## config.mk

```make
export PLATFORM = asap7
export DESIGN_NAME = regfile_param
export DESIGN_NICKNAME = d
export VERILOG_FILES = /design/src/rtl/regfile_pkg.sv /design/src/rtl/regfile_word.sv /design/src/rtl/regfile_param.sv
export SDC_FILE = /design/constraint.sdc
export NUM_CORES = 1
export LEC_CHECK = 0
export ABC_CLOCK_PERIOD_IN_PS = 470
export BUFFER_PORTS_ARGS = -buffer_cell BUFx2_ASAP7_75t_R
export CORE_ASPECT_RATIO = 2
export CORE_MARGIN = 1.2
export CORE_UTILIZATION = 42
export CORNER = BC
export CTS_CLUSTER_SIZE = 14
export DETAILED_ROUTE_END_ITERATION = 8
export GPL_TIMING_DRIVEN = 0
export HOLD_SLACK_MARGIN = 2.0
export PLACE_DENSITY = 0.74
export SYNTH_ARGS = -nofsm -noshare
export SYNTH_HDL_FRONTEND = slang
export SYNTH_SLANG_ARGS = --single-unit
export TNS_END_PERCENT = 50
```

## constraint.sdc

```tcl
# times in ps, capacitances in fF
create_clock -name clk -period 470 [get_ports clk]
set_input_delay 94 -clock clk [delete_from_list [all_inputs] [get_ports clk]]
set_output_delay 94 -clock clk [all_outputs]
set_load 1 [all_outputs]
```

## src/rtl/regfile_pkg.sv

```systemverilog
// regfile_pkg: shared defaults, address-width helper and byte-merge function for the register file
package regfile_pkg;
    localparam int DEF_DATA_W   = 16;
    localparam int DEF_NUM_REGS = 8;
    localparam int MAX_W        = 512;
    localparam int MAX_BE       = MAX_W / 8;

    function automatic int addr_w(input int n);
        return (n < 2) ? 1 : $clog2(n);
    endfunction

    function automatic logic [MAX_W-1:0] merge(input logic [MAX_W-1:0] old_v,
                                               input logic [MAX_W-1:0] new_v,
                                               input logic [MAX_BE-1:0] be);
        logic [MAX_W-1:0] r;
        for (int k = 0; k < MAX_BE; k++) r[k*8 +: 8] = be[k] ? new_v[k*8 +: 8] : old_v[k*8 +: 8];
        return r;
    endfunction
endpackage

```

## src/rtl/regfile_word.sv

```systemverilog
// regfile_word: one register with sync reset, byte-enabled load and a merged next-value output
module regfile_word
    import regfile_pkg::*;
#(
    parameter int DATA_W = DEF_DATA_W
) (
    input  logic                clk,
    input  logic                rst,
    input  logic                en,
    input  logic [DATA_W-1:0]   d,
    input  logic [DATA_W/8-1:0] be,
    output logic [DATA_W-1:0]   q,
    output logic [DATA_W-1:0]   merged
);
    assign merged = DATA_W'(merge(MAX_W'(q), MAX_W'(d), MAX_BE'(be)));

    always_ff @(posedge clk)
        q <= rst ? '0 : en ? merged : q;
endmodule

```

## src/rtl/regfile_param.sv

```systemverilog
// regfile_param: parametrised GPR bank with byte-masked write, two read ports, optional bypass/zero-R0, and C/S registers
module regfile_param
    import regfile_pkg::*;
#(
    parameter int DATA_W   = DEF_DATA_W,
    parameter int NUM_REGS = DEF_NUM_REGS,
    parameter bit BYPASS   = 1'b1,
    parameter bit ZERO_R0  = 1'b0,
    localparam int AW      = addr_w(NUM_REGS),
    localparam int BW      = DATA_W / 8
) (
    input  logic                         clk,
    input  logic                         rst,
    input  logic                         we,
    input  logic [AW-1:0]                waddr,
    input  logic [DATA_W-1:0]            wdata,
    input  logic [BW-1:0]                wbe,
    input  logic [AW-1:0]                raddr_a,
    output logic [DATA_W-1:0]            rdata_a,
    input  logic [AW-1:0]                raddr_b,
    output logic [DATA_W-1:0]            rdata_b,
    input  logic                         c_we,
    input  logic [DATA_W-1:0]            c_in,
    input  logic                         s_we,
    input  logic [DATA_W-1:0]            s_in,
    output logic [DATA_W-1:0]            reg_c_out,
    output logic [DATA_W-1:0]            reg_s_out,
    output logic [NUM_REGS*DATA_W-1:0]   regs_flat
);
    localparam int NS = 1 << AW;
    logic [DATA_W-1:0] stored [NS];
    logic [DATA_W-1:0] merged [NS];
    logic [NS-1:0]     wen;
    logic [NS-1:0]     ok;
    logic [DATA_W-1:0] c_unused;
    logic [DATA_W-1:0] s_unused;
    genvar i;
    // Address space padded to a power of two so out-of-range addresses index zero entries
    for (i = 0; i < NS; i++) begin : g_reg
        if (i < NUM_REGS) begin : g_live
            assign wen[i] = we && waddr == AW'(i) && !(ZERO_R0 && i == 0);
            assign ok[i]  = !(ZERO_R0 && i == 0);
            regfile_word #(.DATA_W(DATA_W)) u_word (
                .clk(clk), .rst(rst), .en(wen[i]), .d(wdata), .be(wbe),
                .q(stored[i]), .merged(merged[i])
            );
            assign regs_flat[i*DATA_W +: DATA_W] = stored[i];
        end else begin : g_pad
            assign wen[i]    = 1'b0;
            assign ok[i]     = 1'b0;
            assign stored[i] = '0;
            assign merged[i] = '0;
        end
    end

    assign rdata_a = !ok[raddr_a] ? '0 : (BYPASS && wen[raddr_a]) ? merged[raddr_a] : stored[raddr_a];
    assign rdata_b = !ok[raddr_b] ? '0 : (BYPASS && wen[raddr_b]) ? merged[raddr_b] : stored[raddr_b];

    regfile_word #(.DATA_W(DATA_W)) u_c (
        .clk(clk), .rst(rst), .en(c_we), .d(c_in), .be({BW{1'b1}}),
        .q(reg_c_out), .merged(c_unused)
    );
    regfile_word #(.DATA_W(DATA_W)) u_s (
        .clk(clk), .rst(rst), .en(s_we), .d(s_in), .be({BW{1'b1}}),
        .q(reg_s_out), .merged(s_unused)
    );
endmodule

```

==> run_results.csv <==
group,metric,value,unit
logic_synthesis,synth_compound_area_share,38.0,%
drt,drt_iter0_drc,590,
logic_synthesis,synth_cell_types,23,
clock_tree,clock_latency,65,ps
worst_setup_path,worstReg2RegStart,"g_reg[3].g_live.u_word.q[6]",
timing,min_period,383,ps
clock_tree,cts_setup_buffers,0,
floorplanning,start_util,42.7,%
drt,wl_per_cell,3.68,um
floorplanning,die_width,16.7,um
logic_synthesis,synth-warning-count,1,
pwr,p_total,0.00165,W
clock_tree,post_cts_resized,0,
finish,multi_input_comb_area,104,um^2
logic_synthesis,synth_cells,1521,
worst_hold_path,whs_path_depth,2,
timing,fmax,2610,MHz
placement,dp.final_hpwl,5880,um
drt,drt-vias-per-instance,8.80,
pwr,p_per_area,8070,nW/um^2
finish,drive_gt1_share,45.9,%
logic_synthesis,synth.cell_area,172,um^2
drt,dr.pass1.iters,5,
clock_tree,hold_buffers,0,
clock_tree,cts_buffer_depth,2,
floorplanning,ios,256,
worst_setup_path,rr_worst_depth,3,
global_routing,grt_pass1_wl,10000,um
pwr,ir_drop,0.00334,V
clock_tree,tritoncts,"done",
timing,clock_skew,0,ps
run_status,status,"finished, final reports clean",
placement,gp_congestion,0.696,
pwr,clockPowerShare,44.6,%
pwr,power_switching,0.000476,W
logic_synthesis,avgSynthCellArea,0.113,um^2
job,cap_violations,0,
finish,syn_to_final_growth,19.2,%
logic_synthesis,ys_ff_latch,160,
worst_setup_path,worst_setup_path_start_kind,"input port",
timing,finalSetupViolCount,0,
placement,io_buffer_count,249,
global_routing,grt.overflow.total,0,
floorplanning,dieHeight,31.0,um
timing,rsz0062_at_grt,"false",
logic_synthesis,yosys.area_share.simple,21.9,%
clock_tree,cts.sinks,160,
timing,fin_crit_sh,81.5,%
clock_tree,clk_pin_slew,11,ps
finish,final_nets,1853,
worst_hold_path,hp-class,"flip-flop to flip-flop",
logic_synthesis,synth_comb_area_leader,"compound AO/OA/AOI/OAI gates",
worst_hold_path,holdCritStartpoint,"u_c.q[14]",
finish,seqCellArea,46.7,um^2
placement,placed_cell_area,196,um^2
worst_setup_path,crit_fanout,10,
worst_setup_path,arrival,289,ps
drt,wirelength,7410,um
drt,vias,17696,
logic_synthesis,synthXorXnorAreaFrac,0.560,%
logic_synthesis,synth_fp_nets,1585,
clock_tree,htreeDepth,4,
floorplanning,rows,105,
floorplanning,coreArea,403,um^2
timing,finalSetupTns,0,ps
clock_tree,cts-root-buf,"BUFx8",
global_routing,grt_util_all_layers,16.5,%
floorplanning,dieArea,518,um^2
logic_synthesis,seq_area_frac_synth,27.2,%
pwr,p_leak,139,nW
timing,final_max_slew_viol_count,0,
logic_synthesis,yosys.area_share.adder,0,%
worst_setup_path,critPathLaunch,"waddr[1]",
worst_setup_path,end_kind,"output port",
pwr,seqPwrFrac,33.2,%
drt,drc,0,
global_routing,grt_pass1_vias,16015,
pwr,p_int,0.00118,W
finish,final_cells,2012,
finish,n_antenna_cell,0,
worst_setup_path,crit_type,"input port to output port",
worst_setup_path,rrSetupSlack,362,ps
finish,final_area,205,um^2
timing,worst_slew_pin_slew,67.3,ps
timing,hold_viol_final,0,
timing,slew_headroom,79.0,%
clock_tree,cts_buffers,17,
worst_setup_path,worstPathRequired,376,ps
pwr,power_frac_comb,22.2,%
placement,dpl.cell_count,1980,
finish,num-fill-cells,2145,
global_routing,grt_max_degree,17,
pwr,netSwitchingFraction,28.8,%
drt,detail-route-antenna-nets,0,
-- cell families (layout without fill, tap and decap cells) --
| group | after synthesis | after routing |
|---|---|---|
| AOI/OAI and AO/OA | 576 | 576 |
| buffers and inverters | 353 | 634 |
| DFF | 160 | 160 |
| xor gates and xnor gates | 6 | 6 |
| and+or+nand+nor | 426 | 426 |
-- synthesized netlist by cell type --
cell	count	area, um^2
AO21x1	134	11.7
AO32x1	16	1.87
AO222x2	14	2.45
BUFx3	21	1.84
XOR2x2	6	0.962
OR3x1	77	6.74
OA211x2	320	37.3
AND3x1	18	1.57
OA21x2	25	2.55
INVx1	201	8.79
NOR2x2	3	0.437
BUFx4f	2	0.233
AO21x2	10	1.02
INVx2	1	0.0583
NOR2x1	69	6.04
AND2x2	17	1.49
BUFx12f	3	0.787
BUFx6f	7	1.02
DFFHQNx1	160	46.7
AO221x1	57	8.31
NAND2x1	236	20.6
BUFx2	118	8.60
OR4x1	6	0.612
-- layout make-up --
| class | count | share of cell area [%] |
|---|---|---|
| multi-input cells | 1008 | 50.7 |
| flip-flops and latches | 160 | 22.8 |
| plain buffers | 151 | 6.10 |
| inverters | 202 | 4.32 |
| clock inverters | 8 | 0.634 |
| well taps | 210 | 2.99 |
| clock buffers | 24 | 3.62 |
| repair buffers | 249 | 8.87 |
-- worst max-delay path, cell delays in order --
cell and delay, ps:
BUFx2 13, BUFx4f 18, XOR2x2 21, OR4x1 27, BUFx6f 17, NOR2x2 17
BUFx3 26, AO221x1 30, BUFx2 15
-- flip-flops by register name, indices dropped and copies added, names as in the netlist --
name	count
u_c.q	16
g.g_live.u_word.q	128
u_s.q	16
-- through the flow --
step | utilization (%) | hold WS [ps] | setup WS, ps
global route | 50.8 | 53.3 | 88.5
CTS | 50.8 | 51.9 | 93.0
floorplan | - | 52.4 | 144
detailed placement | 48.7 | 51.0 | 93.1
finish | 50.8 | 51.7 | 86.8
global placement | 48.7 | 51.2 | 93.4
-- power by group through the flow --
stage	registers [W]	logic, W	clock network (W)
final	0.000548	0.000367	0.000737
after global routing	0.000549	0.000373	0.000746
after CTS	0.000549	0.000359	0.000728
after detailed placement	0.000563	0.000358	0
after global placement	0.000563	0.000355	0
after floorplan	0.000562	0.000253	0
-- final timing paths --
kind | to
worst max-delay path | rdata_b[8]
worst max register to register | g_reg[3].g_live.u_word.q[6]
worst min register to register | u_c.q[14]
worst min-delay path | u_c.q[14]
-- per-layer routing --
metal  wire length [um]  vias up  share of wire [%]  global-route usage (%)
M7                   39        -               0.53                   0.750
M6                    3       10              0.041                  0.0121
M5                  919       14                 12                    12.4
M4                 1190      592                 16                    6.45
M3                 3550     2197                 48                    34.9
M2                 1700     8935                 23                    26.6
M1                    -     5948                  -                       -
-- cells in the final DEF, fill, tap and decap left out, types with 21 or more instances in the layout --
master,Yosys,routed
BUFx2,118,367
OA21x2,25,25
AO21x1,134,134
OR3x1,77,77
OA211x2,320,320
DFFHQNx1,160,160
AO221x1,57,57
INVx1,201,201
NAND2x1,236,236
BUFx3,21,21
NOR2x1,69,69
(Power assumes the default switching activity.)
